`src/rtl/sipo_frame_pkg.sv`:
```
// Shared state encoding and counter sizing for the serial-to-parallel frame collector.
// PARITY exists only when SIPO_FRAME_PARITY_EN is defined.
package sipo_frame_pkg;

  localparam logic [1:0] IDLE   = 2'd0;
  localparam logic [1:0] SHIFT  = 2'd1;
  localparam logic [1:0] PARITY = 2'd2;
  localparam logic [1:0] HOLD   = 2'd3;

  typedef enum logic [1:0] {
    S_IDLE   = IDLE,
    S_SHIFT  = SHIFT,
`ifdef SIPO_FRAME_PARITY_EN
    S_PARITY = PARITY,
`endif
    S_HOLD   = HOLD
  } state_t;

  // Bits needed to count 0..width-1; never narrower than one bit.
  function automatic int cnt_width(input int width);
    return (width < 2) ? 1 : $clog2(width);
  endfunction

endpackage

```
`src/rtl/sipo_frame_ctrl_if.sv`:
```
// Frame-side bundle: serial strobe/data and start in, parallel word with valid/ready out.
// slave is the collector side, master is the producer/consumer side.
interface sipo_frame_ctrl_if #(
  parameter int WIDTH = 8
);

  logic             i_start;
  logic             i_bit_en;
  logic             i_serial;
  logic             i_ready;
  logic [WIDTH-1:0] o_data;
  logic             o_valid;
  logic             o_busy;
  logic             o_overrun;
  logic             o_parity_err;

  modport slave (
    input  i_start, i_bit_en, i_serial, i_ready,
    output o_data, o_valid, o_busy, o_overrun, o_parity_err
  );

  modport master (
    output i_start, i_bit_en, i_serial, i_ready,
    input  o_data, o_valid, o_busy, o_overrun, o_parity_err
  );

endinterface

```
`src/rtl/sipo_shift_core.sv`:
```
// Left-shifting capture register, MSB first; clear wins over shift; one cycle per bit.
// No backpressure: the controller decides when shifting is allowed.
module sipo_shift_core #(
  parameter int WIDTH = 8
) (
  input  logic             clk,
  input  logic             rst,
  input  logic             i_clr,
  input  logic             i_shift_en,
  input  logic             i_bit,
  output logic [WIDTH-1:0] o_q
);

  logic [WIDTH-1:0] r_q;

  always_ff @(posedge clk) begin
    if (rst || i_clr) begin
      r_q <= '0;
    end else if (i_shift_en) begin
      r_q <= {r_q[WIDTH-2:0], i_bit};
    end
  end

  assign o_q = r_q;

endmodule

```
`src/rtl/sipo_frame_ctrl.sv`:
```
// Collects WIDTH serial bits into a word held under valid/ready until accepted; valid one edge after the last bit.
// Strobes arriving while held are dropped with o_overrun; SIPO_FRAME_PARITY_EN adds an even-parity bit check.
module sipo_frame_ctrl
  import sipo_frame_pkg::*;
#(
  parameter int WIDTH = 8
) (
  input  logic               clk,
  input  logic               rst,
  sipo_frame_ctrl_if.slave   bus
);

  localparam int            CW   = cnt_width(WIDTH);
  localparam logic [CW-1:0] LAST = CW'(WIDTH - 1);

  state_t           r_state;
  state_t           w_state_nxt;
  logic [CW-1:0]    r_cnt;
  logic             r_overrun;
  logic             w_clr;
  logic             w_shift_en;
  logic             w_hs;
  logic [WIDTH-1:0] w_q;

  assign w_hs = (r_state == S_HOLD) && bus.i_ready;

  always_ff @(posedge clk) begin
    if (rst) begin
      r_state <= S_IDLE;
    end else begin
      r_state <= w_state_nxt;
    end
  end

  always_comb begin
    w_state_nxt = r_state;
    w_clr       = 1'b0;
    w_shift_en  = 1'b0;
    case (r_state)
      S_IDLE: begin
        if (bus.i_start) begin
          w_clr       = 1'b1;
          w_state_nxt = S_SHIFT;
        end
      end
      S_SHIFT: begin
        if (bus.i_start) begin
          w_clr       = 1'b1;
          w_state_nxt = S_SHIFT;
        end else if (bus.i_bit_en) begin
          w_shift_en = 1'b1;
          if (r_cnt == LAST) begin
`ifdef SIPO_FRAME_PARITY_EN
            w_state_nxt = S_PARITY;
`else
            w_state_nxt = S_HOLD;
`endif
          end
        end
      end
`ifdef SIPO_FRAME_PARITY_EN
      S_PARITY: begin
        if (bus.i_start) begin
          w_clr       = 1'b1;
          w_state_nxt = S_SHIFT;
        end else if (bus.i_bit_en) begin
          w_state_nxt = S_HOLD;
        end
      end
`endif
      S_HOLD: begin
        // A start is only honoured together with the handshake that frees the word.
        if (w_hs) begin
          if (bus.i_start) begin
            w_clr       = 1'b1;
            w_state_nxt = S_SHIFT;
          end else begin
            w_state_nxt = S_IDLE;
          end
        end
      end
      default: w_state_nxt = S_IDLE;
    endcase
  end

  // Counter saturates at the last bit; leaving SHIFT happens on that same strobe.
  always_ff @(posedge clk) begin
    if (rst || w_clr) begin
      r_cnt <= '0;
    end else if (w_shift_en && (r_cnt != LAST)) begin
      r_cnt <= r_cnt + 1'b1;
    end
  end

  always_ff @(posedge clk) begin
    if (rst) begin
      r_overrun <= 1'b0;
    end else begin
      r_overrun <= (r_state == S_HOLD) && bus.i_bit_en;
    end
  end

  sipo_shift_core #(
    .WIDTH (WIDTH)
  ) u_core (
    .clk        (clk),
    .rst        (rst),
    .i_clr      (w_clr),
    .i_shift_en (w_shift_en),
    .i_bit      (bus.i_serial),
    .o_q        (w_q)
  );

`ifdef SIPO_FRAME_PARITY_EN
  logic r_par_err;

  always_ff @(posedge clk) begin
    if (rst || w_clr || w_hs) begin
      r_par_err <= 1'b0;
    end else if ((r_state == S_PARITY) && bus.i_bit_en) begin
      r_par_err <= ^{w_q, bus.i_serial};
    end
  end

  assign bus.o_parity_err = r_par_err;
`else
  assign bus.o_parity_err = 1'b0;
`endif

  assign bus.o_data    = w_q;
  assign bus.o_valid   = (r_state == S_HOLD);
`ifdef SIPO_FRAME_PARITY_EN
  assign bus.o_busy    = (r_state == S_SHIFT) || (r_state == S_PARITY);
`else
  assign bus.o_busy    = (r_state == S_SHIFT);
`endif
  assign bus.o_overrun = r_overrun;

endmodule
```
`src/flat_wrapper.sv`:
```
// flat-port wrapper written by rule: the top's interface ports become plain ports
module sipo_frame_ctrl_flat import sipo_frame_pkg::*;
#(
  parameter int WIDTH = 8
)
  (clk, rst, bus_i_start, bus_i_bit_en, bus_i_serial, bus_i_ready, bus_o_data, bus_o_valid, bus_o_busy, bus_o_overrun, bus_o_parity_err);
  sipo_frame_ctrl_if #(.WIDTH(WIDTH)) bus_i ();
  input  logic clk;
  input  logic rst;
  input wire logic [$bits(bus_i.i_start)-1:0] bus_i_start;
  input wire logic [$bits(bus_i.i_bit_en)-1:0] bus_i_bit_en;
  input wire logic [$bits(bus_i.i_serial)-1:0] bus_i_serial;
  input wire logic [$bits(bus_i.i_ready)-1:0] bus_i_ready;
  output wire logic [$bits(bus_i.o_data)-1:0] bus_o_data;
  output wire logic [$bits(bus_i.o_valid)-1:0] bus_o_valid;
  output wire logic [$bits(bus_i.o_busy)-1:0] bus_o_busy;
  output wire logic [$bits(bus_i.o_overrun)-1:0] bus_o_overrun;
  output wire logic [$bits(bus_i.o_parity_err)-1:0] bus_o_parity_err;
  assign bus_i.i_start = bus_i_start;
  assign bus_i.i_bit_en = bus_i_bit_en;
  assign bus_i.i_serial = bus_i_serial;
  assign bus_i.i_ready = bus_i_ready;
  assign bus_o_data = bus_i.o_data;
  assign bus_o_valid = bus_i.o_valid;
  assign bus_o_busy = bus_i.o_busy;
  assign bus_o_overrun = bus_i.o_overrun;
  assign bus_o_parity_err = bus_i.o_parity_err;
  sipo_frame_ctrl #(.WIDTH(WIDTH)) u_core (.clk(clk), .rst(rst), .bus(bus_i));
endmodule
```
`config.mk`:
```
export PLATFORM = asap7
export DESIGN_NAME = sipo_frame_ctrl_flat
export DESIGN_NICKNAME = d
export VERILOG_FILES = /design/src/rtl/sipo_frame_pkg.sv /design/src/rtl/sipo_frame_ctrl_if.sv /design/src/rtl/sipo_shift_core.sv /design/src/rtl/sipo_frame_ctrl.sv /design/src/flat_wrapper.sv
export SDC_FILE = /design/constraint.sdc
export NUM_CORES = 1
export LEC_CHECK = 0
export BUFFER_PORTS_ARGS = -buffer_cell BUFx2_ASAP7_75t_R
export CAP_MARGIN = 20
export CORE_ASPECT_RATIO = 0.8
export CORE_MARGIN = 1
export CORE_UTILIZATION = 53
export CORNER = WC
export DETAILED_ROUTE_END_ITERATION = 10
export PLACE_DENSITY = 0.75
export SLEW_MARGIN = 20
export SYNTH_ARGS = -nofsm -noshare
export SYNTH_HDL_FRONTEND = slang
export SYNTH_HIERARCHICAL = 1
export SYNTH_MINIMUM_KEEP_SIZE = 0
export SYNTH_SLANG_ARGS = --single-unit
```
`constraint.sdc`:
```
# times in ps, capacitances in fF
create_clock -name clk -period 510 [get_ports clk]
set_input_delay 102 -clock clk [delete_from_list [all_inputs] [get_ports clk]]
set_output_delay 102 -clock clk [all_outputs]
set_load 10 [all_outputs]
```
==> results.yml, run 1 <==
cts:
  cts_inserted_buffers: 3
  cts.repair_timing.setup_buffer_count: 0
  clkLatencyLatePin_ps: 62
  postCtsResizedCells: 0
  clock-root-buffer: "BUFx2_ASAP7_75t_R"
  clk_pin_slew_worst_paths_ps: 40
  clock_path_buffers: 2
  cts-hold-fix-buffers: 0
  numClockSinks: 14
  htree_levels: 1
  cts_tree: "built"
worst_hold_path:
  min-delay-start: "rst"
  worstHoldPathType: "in -> reg"
cells_and_area:
  final_layout_size_suffix_gt1_frac: 0.394
  seq_area_sq_um: 4.08
  layout-area-overhead-vs-synth_pct: 7.82
  n_antenna_cell: 0
  nFillCells: 110
  finish.net_count: 101
  area_of_combinational_cells_with_multiple_inputs_sq_um: 4.10
drt:
  1st_iter_drt_viols: 12
  avgRoutedWirePerCell_um: 1.07
  detail-route-antenna-nets: 0
  route.detailed.drc: 0
  totalWireLength_um: 130
  drt-vias-per-instance: 5.17
  top_signal_layer_used: "M5"
  vias: 631
  drt_first_pass_iters: 2
  m3_length_um: 54
  wl_m2_um: 57
  m4WireLength_um: 9
worst_setup_path:
  timing.critical_path.arrival_ps: 308
  biggest_fanout_along_the_worst_timing_path: 7
  critPathRequiredTime_ps: 408
  reg2reg_start: "u_core/r_state[0]$_SDFFE_PP0P_"
  end_kind: "output port"
  crit_path_launch: "u_core/r_state[1]$_SDFFE_PP0P_"
  ff2ff_setup_slack_ps: 131
  startpoint_type: "flip-flop"
  path_class: "reg -> out"
yosys:
  ys_seq_area_frac: 0.384
  synth-seq-cells: 14
  synthCells: 86
  top_flip_flop_cell_by_instance_count_after_synthesis: "DFFHQNx1_ASAP7_75t_R"
  synth-warning-count: 34
  netlist-cell-type-count: 23
  synth_async_sr_flop_share: 0
  post_synth.cell_area_avg_sq_um: 0.124
  yosys-top-cells-area: "DFFHQNx1_ASAP7_75t_R, OA211x2_ASAP7_75t_R, INVx1_ASAP7_75t_R"
  post_synth_instance_area_sq_um: 10.6
  synth_top_area_share: 0.384
  mappedNetlistNets: 92
  post_synth_most_frequent_cells: "INVx1_ASAP7_75t_R, DFFHQNx1_ASAP7_75t_R, OA211x2_ASAP7_75t_R, BUFx2_ASAP7_75t_R, NAND2x1_ASAP7_75t_R"
  dominant_cell_type_by_area_after_synthesis: "DFFHQNx1_ASAP7_75t_R"
  synthMostInstantiatedCell: "INVx1_ASAP7_75t_R"
power_and_ir_drop:
  swShare: 0.260
  net-switching-power_w: 0.0000124
  share_comb_of_total_power: 0.120
  power_per_cell_area_nw_per_um2: 4180
  clock_power_share: 0.328
  vdd_ir_max_mv: 2.34
  power_frac_seq: 0.552
  cellLeakagePower_nw: 143
  p_int_w: 0.0000353
die:
  initial_utilization: 0.566
  fp.dieArea_sq_um: 42.1
  floorplan.die.width_um: 7.01
  die_height_um: 6.01
  num_io_pins: 18
  rows: 14
  core_area_sq_um: 18.8
sta:
  fin_tns_setup_ps: 0
  report.final.hold_viol_count: 0
  timing.fmax_mhz: 2440
  timing.hold.ws_ps: 61.1
  fin_crit_sh: 0.804
  worst-slew-pin-transition_ps: 107
  post-route-min-period_ps: 410
  setup_repair_after_global_routing_missed_its_margin: "false"
  max-slew-margin-rel: 0.664
  clock_skew_ps: 4.42
  report.final.setup_viol: 0
  final_max_slew_viol_count: 0
placement:
  routability_congestion_estimate_from_global_placement: 0.479
  place.port_buffers: 16
  dp_hpwl_um: 106
run_status:
  status: "finished, final reports clean"
grt:
  global_route_wire_length_before_repair_um: 234
  grt_util_all_layers: 0.0445
  grt.overflow.total: 0
  maximum_number_of_pins_on_one_net_before_global_route_repair: 18
  vias_in_the_first_global_route: 586
run:
  max_cap_violations: 0
==> cells in the final DEF, fill, tap and decap left out <==
master                netlist  routed
BUFx4f_ASAP7_75t_R          0       1
BUFx2_ASAP7_75t_R           8      21
OR3x1_ASAP7_75t_R           2       2
AO221x1_ASAP7_75t_R         1       1
NAND2x2_ASAP7_75t_R         1       1
OR4x1_ASAP7_75t_R           2       2
OAI21x1_ASAP7_75t_R         1       1
DFFHQNx1_ASAP7_75t_R       14      14
NOR2x1_ASAP7_75t_R          6       6
AND3x1_ASAP7_75t_R          2       2
AND2x2_ASAP7_75t_R          3       3
TIELOx1_ASAP7_75t_R         1       1
AOI211x1_ASAP7_75t_R        1       1
AOI21x1_ASAP7_75t_R         1       1
OA21x2_ASAP7_75t_R          1       1
INVx1_ASAP7_75t_R          16      16
OR5x1_ASAP7_75t_R           1       1
AO21x1_ASAP7_75t_R          1       1
INVx3_ASAP7_75t_R           1       1
OA211x2_ASAP7_75t_R         9       9
NAND2x1_ASAP7_75t_R         8       8
==> final cells by class <==
cell class                 instances  area share
clock buffer                       4      0.0293
inverter                          17      0.0674
multi-input combinational         40       0.358
sequential                        14       0.356
tap                               28      0.0712
tie                                1     0.00382
timing repair buffer              18       0.115
==> power by group through the flow <==
stage | sequential, W | combinational (W) | clock, W
finish | 0.0000264 | 0.00000574 | 0.0000157
CTS | 0.0000264 | 0.00000576 | 0.0000159
global route | 0.0000265 | 0.00000602 | 0.0000169
detailed placement | 0.0000275 | 0.00000576 | 0
global placement | 0.0000275 | 0.00000572 | 0
floorplan | 0.0000275 | 0.00000560 | 0
==> registers in the layout, summed over array words and instances (netlist names) <==
signal / cells
u_core/bus.o_overrun: 1
u_core/r_state: 2
u_core/r_cnt: 3
u_core/u_core/o_q: 8
==> worst max-delay path, cell delays in order (launching register included) <==
cell                  delay [ps]
DFFHQNx1_ASAP7_75t_R          95
BUFx2_ASAP7_75t_R             54
AND2x2_ASAP7_75t_R            38
BUFx2_ASAP7_75t_R             56
==> stage by stage <==
| step | instances | utilization | total power (W) | setup slack, ps | cell area [sq um] |
|---|---|---|---|---|---|
| after floorplan | 86 | - | 0.0000331 | 102 | 10.6 |
| after global placement | 118 | 0.592 | 0.0000332 | 100 | 11.1 |
| after detailed placement | 118 | 0.592 | 0.0000333 | 96.4 | 11.1 |
| after CTS | 122 | 0.610 | 0.0000481 | 98.1 | 11.5 |
| after global routing | 122 | 0.610 | 0.0000493 | 87.3 | 11.5 |
| final | 122 | 0.610 | 0.0000479 | 100 | 11.5 |
==> logic make-up after synthesis <==
kind of cell / Yosys count / synth area share
AOI/OAI and AO/OA: 15 / 0.169
other: 1 / 0.00412
and+or+nand+nor: 25 / 0.217
DFF: 14 / 0.384
buffers and inverters: 31 / 0.226
==> path summary, 6_finish.rpt <==
path         cells past startpoint                           endpoint
min reg2reg                      2    u_core/bus.o_overrun$_SDFF_PP0_
min                              2       u_core/r_cnt[2]$_SDFFE_PP0P_
max reg2reg                      5  u_core/u_core/o_q[0]$_SDFFE_PP0P_
max                              3                         bus_o_busy
==> metal layers <==
metal / up-vias / GRT usage
M7: - / 0
M6: 0 / 0
M5: 0 / 0.0211
M4: 14 / 0.0305
M3: 30 / 0.0706
M2: 309 / 0.0990
M1: 278 / -
(Power assumes the default switching activity.)
==> inputs of run 2 (changes only) <==
==> constraint.sdc (replaced) <==
# times in ps, capacitances in fF
create_clock -name clk -period 380 [get_ports clk]
set_input_delay 76 -clock clk [delete_from_list [all_inputs] [get_ports clk]]
set_output_delay 76 -clock clk [all_outputs]
set_load 10 [all_outputs]
==> run 2 against run 1 <==
Against the previous run:
- cell count unchanged
- sequential share of layout area fell by 0.14 points
- non-clock buffer count did not move
- routed wire length rose by 13%
==> results.yml, run 2 (same netlist as run 1, synthesis figures left out) <==
run_status:
  status: "finished, final reports clean"
placement:
  placed_cells_incl_taps: 117
  routability_congestion_estimate_from_global_placement: 0.472
  dpl_worst_slack_ps: 12.1
  place.port_buffers: 16
  dp_hpwl_um: 116
power_and_ir_drop:
  share_comb_of_total_power: 0.119
  net-switching-power_w: 0.0000169
  total_power_w: 0.0000643
  cellLeakagePower_nw: 145
  power_per_cell_area_nw_per_um2: 5590
  p_int_w: 0.0000473
  swShare: 0.262
  clock_power_share: 0.329
  vdd_ir_max_mv: 2.40
  power_frac_seq: 0.552
worst_setup_path:
  path_class: "reg -> out"
  ff2ff_setup_slack_ps: 20
  startpoint_type: "flip-flop"
  biggest_fanout_along_the_worst_timing_path: 5
  reg2reg_start: "u_core/r_state[1]$_SDFFE_PP0P_"
  end_kind: "output port"
  timing.critical_path.arrival_ps: 292
  ff2ff_path_depth: 6
  critPathRequiredTime_ps: 304
  rr_endpoint: "u_core/u_core/o_q[0]$_SDFFE_PP0P_"
cts:
  htree_levels: 1
  clock-root-buffer: "BUFx2_ASAP7_75t_R"
  clock_path_buffers: 2
  numClockSinks: 14
  clk_pin_slew_worst_paths_ps: 40
  clkLatencyLatePin_ps: 62
  cts_tree: "built"
  cts_inserted_buffers: 3
  cts-hold-fix-buffers: 0
grt:
  grt.overflow.total: 0
  maximum_number_of_pins_on_one_net_before_global_route_repair: 18
  vias_in_the_first_global_route: 601
  grt_util_all_layers: 0.0467
  global_route_wire_length_before_repair_um: 241
sta:
  report.final.setup_viol: 0
  final_max_slew_viol_count: 0
  timing.fmax_mhz: 2720
  fin_crit_sh: 0.969
  setup_repair_after_global_routing_missed_its_margin: "false"
  clock_skew_ps: 4.27
  report.final.hold_viol_count: 0
  worst-slew-pin-transition_ps: 83.3
  setup_slack_ps: 11.9
  fin_tns_setup_ps: 0
  max-slew-margin-rel: 0.740
  post-route-min-period_ps: 368
worst_hold_path:
  hold-path-endpoint: "u_core/bus.o_overrun$_SDFF_PP0_"
  worstHoldPathCells: 2
  min-delay-start: "bus_i_bit_en"
  worstHoldPathType: "in -> reg"
cells_and_area:
  finish.net_count: 101
  n_antenna_cell: 0
  final_layout_size_suffix_gt1_frac: 0.404
  nFillCells: 95
  instances_no_fill: 122
  mostFrequentLayoutCells: "BUFx2_ASAP7_75t_R, INVx1_ASAP7_75t_R, DFFHQNx1_ASAP7_75t_R, OA211x2_ASAP7_75t_R, NAND2x1_ASAP7_75t_R"
  largest_register_ff_count: 8
  most_frequent_standard_cell_in_the_layout_excluding_fill_and_tap_cells: "BUFx2_ASAP7_75t_R"
  final_core_util: 0.613
  layout-area-overhead-vs-synth_pct: 8.23
drt:
  avgRoutedWirePerCell_um: 1.20
  1st_iter_drt_viols: 7
  drt-vias-per-instance: 5.30
  detail-route-antenna-nets: 0
  drt_first_pass_iters: 2
  vias: 646
  route.detailed.drc: 0
  totalWireLength_um: 147
run:
  max_cap_violations: 0
die:
  rows: 14
  core_area_sq_um: 18.8
  num_io_pins: 18
  initial_utilization: 0.566
  floorplan.die.width_um: 7.01
  fp.dieArea_sq_um: 42.1
  die_height_um: 6.01
## run 2: final cells by class
type	count	area [sq um]	share of cell area
multi-input cells	40	4.10	0.356
flip-flops and latches	14	4.08	0.355
repair buffers	18	1.33	0.115
well taps	28	0.816	0.0710
inverters	17	0.802	0.0697
clock buffers	4	0.335	0.0292
tie cells	1	0.0437	0.00380
## run 2: repair_timing
item	in CTS	in global routing
resized for setup	0	1
endpoints found under the setup margin	1	2
setup buffers	1	0
## run 2: worst max path at each step
| stage | start | slack [ps] | endpoint | cells past startpoint |
|---|---|---|---|---|
| 6_report | u_core/r_state[0]$_SDFFE_PP0P_ | 12 | bus_o_busy | 3 |
| 5_1_grt | u_core/r_state[0]$_SDFFE_PP0P_ | 2 | bus_o_busy | 3 |
| 4_1_cts | u_core/r_state[1]$_SDFFE_PP0P_ | 8 | u_core/u_core/o_q[0]$_SDFFE_PP0P_ | 6 |
| 3_5_place_dp | bus_i_start | 12 | u_core/u_core/o_q[0]$_SDFFE_PP0P_ | 5 |
| 3_3_place_gp | bus_i_start | 16 | u_core/u_core/o_q[0]$_SDFFE_PP0P_ | 5 |
| 2_1_floorplan | u_core/r_state[1]$_SDFFE_PP0P_ | 2 | u_core/u_core/o_q[5]$_SDFFE_PP0P_ | 9 |
## run 2: power by group through the flow
stage	sequential, W	combinational (W)	clock (W)
after floorplan	0.0000368	0.00000750	0
after global placement	0.0000369	0.00000759	0
after detailed placement	0.0000369	0.00000765	0
after CTS	0.0000355	0.00000766	0.0000214
after global routing	0.0000355	0.00000798	0.0000226
final	0.0000355	0.00000768	0.0000212
## run 2: worst max-delay path, cell delays in order, from the launching register on
cell	delay [ps]
DFFHQNx1_ASAP7_75t_R	111
INVx1_ASAP7_75t_R	29
AND2x2_ASAP7_75t_R	32
BUFx2_ASAP7_75t_R	56
## run 2: metrics by stage
step                      area [sq um]  hold slack, ps
after floorplan                   10.6            69.0
after global placement            11.1             101
after detailed placement          11.1             102
after CTS                         11.5            34.9
after global routing              11.5            32.3
final                             11.5            35.3
## run 2: metal layers
layer  vias to the layer above  global-route usage  wire length [um]
M7                           -                   0                 0
M6                           0                   0                 0
M5                           0              0.0274                11
M4                          16              0.0296                12
M3                          41              0.0816                64
M2                         311              0.0934                59
M1                         278                   -                 -
==> inputs of run 3 (changes only) <==
--- a/config.mk
+++ b/config.mk
@@ -13,6 +13,7 @@
 export CORNER = WC
 export DETAILED_ROUTE_END_ITERATION = 10
 export PLACE_DENSITY = 0.75
+export RECOVER_POWER = 25
 export SLEW_MARGIN = 20
 export SYNTH_ARGS = -nofsm -noshare
 export SYNTH_HDL_FRONTEND = slang
==> run 3 against run 2 <==
Against the previous run:
- combinational power barely moved
- core utilization down 0.078 points
- first-iteration DRC count did not move
- hold slack is essentially flat
- count of clock-buffer cells in the layout did not move
- via count unchanged
- routed wire length unchanged
==> results.yml, run 3 (same netlist as run 1, synthesis figures left out) <==
sta:
  report.final.hold_viol_count: 0
  clock_skew_ps: 4.27
  max-slew-margin-rel: 0.740
  timing.hold.ws_ps: 35.3
  setup_slack_ps: 11.9
  final_max_slew_viol_count: 0
  worst-slew-pin-transition_ps: 83.3
  report.final.setup_viol: 0
  timing.fmax_mhz: 2720
  post-route-min-period_ps: 368
  setup_repair_after_global_routing_missed_its_margin: "false"
  fin_crit_sh: 0.969
  fin_tns_setup_ps: 0
grt:
  grt.overflow.total: 0
  maximum_number_of_pins_on_one_net_before_global_route_repair: 18
  vias_in_the_first_global_route: 601
  grt_util_all_layers: 0.0467
  global_route_wire_length_before_repair_um: 241
worst_setup_path:
  timing.critical_path.arrival_ps: 292
  critical-path-top-delay-family: "flip-flops"
  ff2ff_path_depth: 6
  startpoint_type: "flip-flop"
  path_class: "reg -> out"
  cp_max_stage_delay_ps: 111
  end_kind: "output port"
  critPathRequiredTime_ps: 304
  worst_path_max_delay_cell: "DFFHQNx1_ASAP7_75t_R"
  critical_path.cell_chain: "INVx1 -> AND2x2 -> BUFx2"
  critical_path_buf_inv_count: 2
  critical_path_cell_count: 3
  biggest_fanout_along_the_worst_timing_path: 5
cts:
  cts_inserted_buffers: 3
  clock-root-buffer: "BUFx2_ASAP7_75t_R"
  clk_pin_slew_worst_paths_ps: 40
  cts-hold-fix-buffers: 0
  clock_path_buffers: 2
  cts_tree: "built"
  numClockSinks: 14
  clkLatencyLatePin_ps: 62
  htree_levels: 1
cells_and_area:
  nFillCells: 94
  most_frequent_standard_cell_in_the_layout_excluding_fill_and_tap_cells: "BUFx2_ASAP7_75t_R"
  n_antenna_cell: 0
  final_core_util: 0.612
  largest_register_ff_count: 8
  mostFrequentLayoutCells: "BUFx2_ASAP7_75t_R, INVx1_ASAP7_75t_R, DFFHQNx1_ASAP7_75t_R, OA211x2_ASAP7_75t_R, NAND2x1_ASAP7_75t_R"
  seq_area_sq_um: 4.08
  area_of_combinational_cells_with_multiple_inputs_sq_um: 4.10
  instances_no_fill: 122
  finish.net_count: 101
  layout-area-overhead-vs-synth_pct: 8.09
  final_layout_size_suffix_gt1_frac: 0.404
run_status:
  status: "finished, final reports clean"
power_and_ir_drop:
  vdd_ir_max_mv: 2.40
  power_per_cell_area_nw_per_um2: 5600
  cellLeakagePower_nw: 144
drt:
  vias: 646
  totalWireLength_um: 147
  1st_iter_drt_viols: 7
  avgRoutedWirePerCell_um: 1.20
  route.detailed.drc: 0
  drt-vias-per-instance: 5.30
  detail-route-antenna-nets: 0
  drt_first_pass_iters: 2
die:
  fp.dieArea_sq_um: 42.1
  core_area_sq_um: 18.8
  die_height_um: 6.01
  rows: 14
  num_io_pins: 18
  initial_utilization: 0.566
  floorplan.die.width_um: 7.01
placement:
  placed_cells_incl_taps: 117
  routability_congestion_estimate_from_global_placement: 0.472
  place.port_buffers: 16
  dpl_worst_slack_ps: 12.1
  dp_hpwl_um: 116
run:
  max_cap_violations: 0
worst_hold_path:
  worstHoldPathType: "in -> reg"
  worstHoldPathCells: 2
==> run 3: report_power, final <==
group	internal, W	total [W]	switching (W)	leakage, nW
Clock	0.0000100	0.0000212	0.0000111	4.71
Combinational	0.00000244	0.00000768	0.00000514	104
Sequential	0.0000348	0.0000355	0.000000617	35.8
==> run 3: path summary, 6_finish.rpt <==
kind	slack [ps]	end	from
setup / recovery	12	bus_o_busy	u_core/r_state[0]$_SDFFE_PP0P_
hold / removal	35	u_core/bus.o_overrun$_SDFF_PP0_	bus_i_bit_en
setup reg to reg	15	u_core/u_core/o_q[0]$_SDFFE_PP0P_	u_core/r_state[1]$_SDFFE_PP0P_
hold reg to reg	100	u_core/r_cnt[2]$_SDFFE_PP0P_	u_core/r_cnt[2]$_SDFFE_PP0P_
==> run 3: final cells by class <==
cell class / count / area share
multi-input cells: 40 / 0.357
flip-flops and latches: 14 / 0.355
repair buffers: 18 / 0.114
well taps: 28 / 0.0711
inverters: 17 / 0.0698
clock buffers: 4 / 0.0292
tie cells: 1 / 0.00381
==> run 3: metal layers <==
layer  vias up  track usage  wire length, um
M7           -            0                0
M6           0            0                0
M5           0       0.0274               11
M4          16       0.0296               12
M3          41       0.0816               64
M2         311       0.0934               59
M1         278            -                -
==> run 3: what timing repair did <==
item,in CTS,in global routing
setup buffers,1,0
resized for setup,0,1
endpoints found under the setup margin,1,2
==> run 3: through the flow <==
step / area (sq um) / power (W)
after CTS: 11.5 / 0.0000646
final: 11.5 / 0.0000643
after detailed placement: 11.1 / 0.0000446
after floorplan: 10.6 / 0.0000443
after global routing: 11.5 / 0.0000660
after global placement: 11.1 / 0.0000445
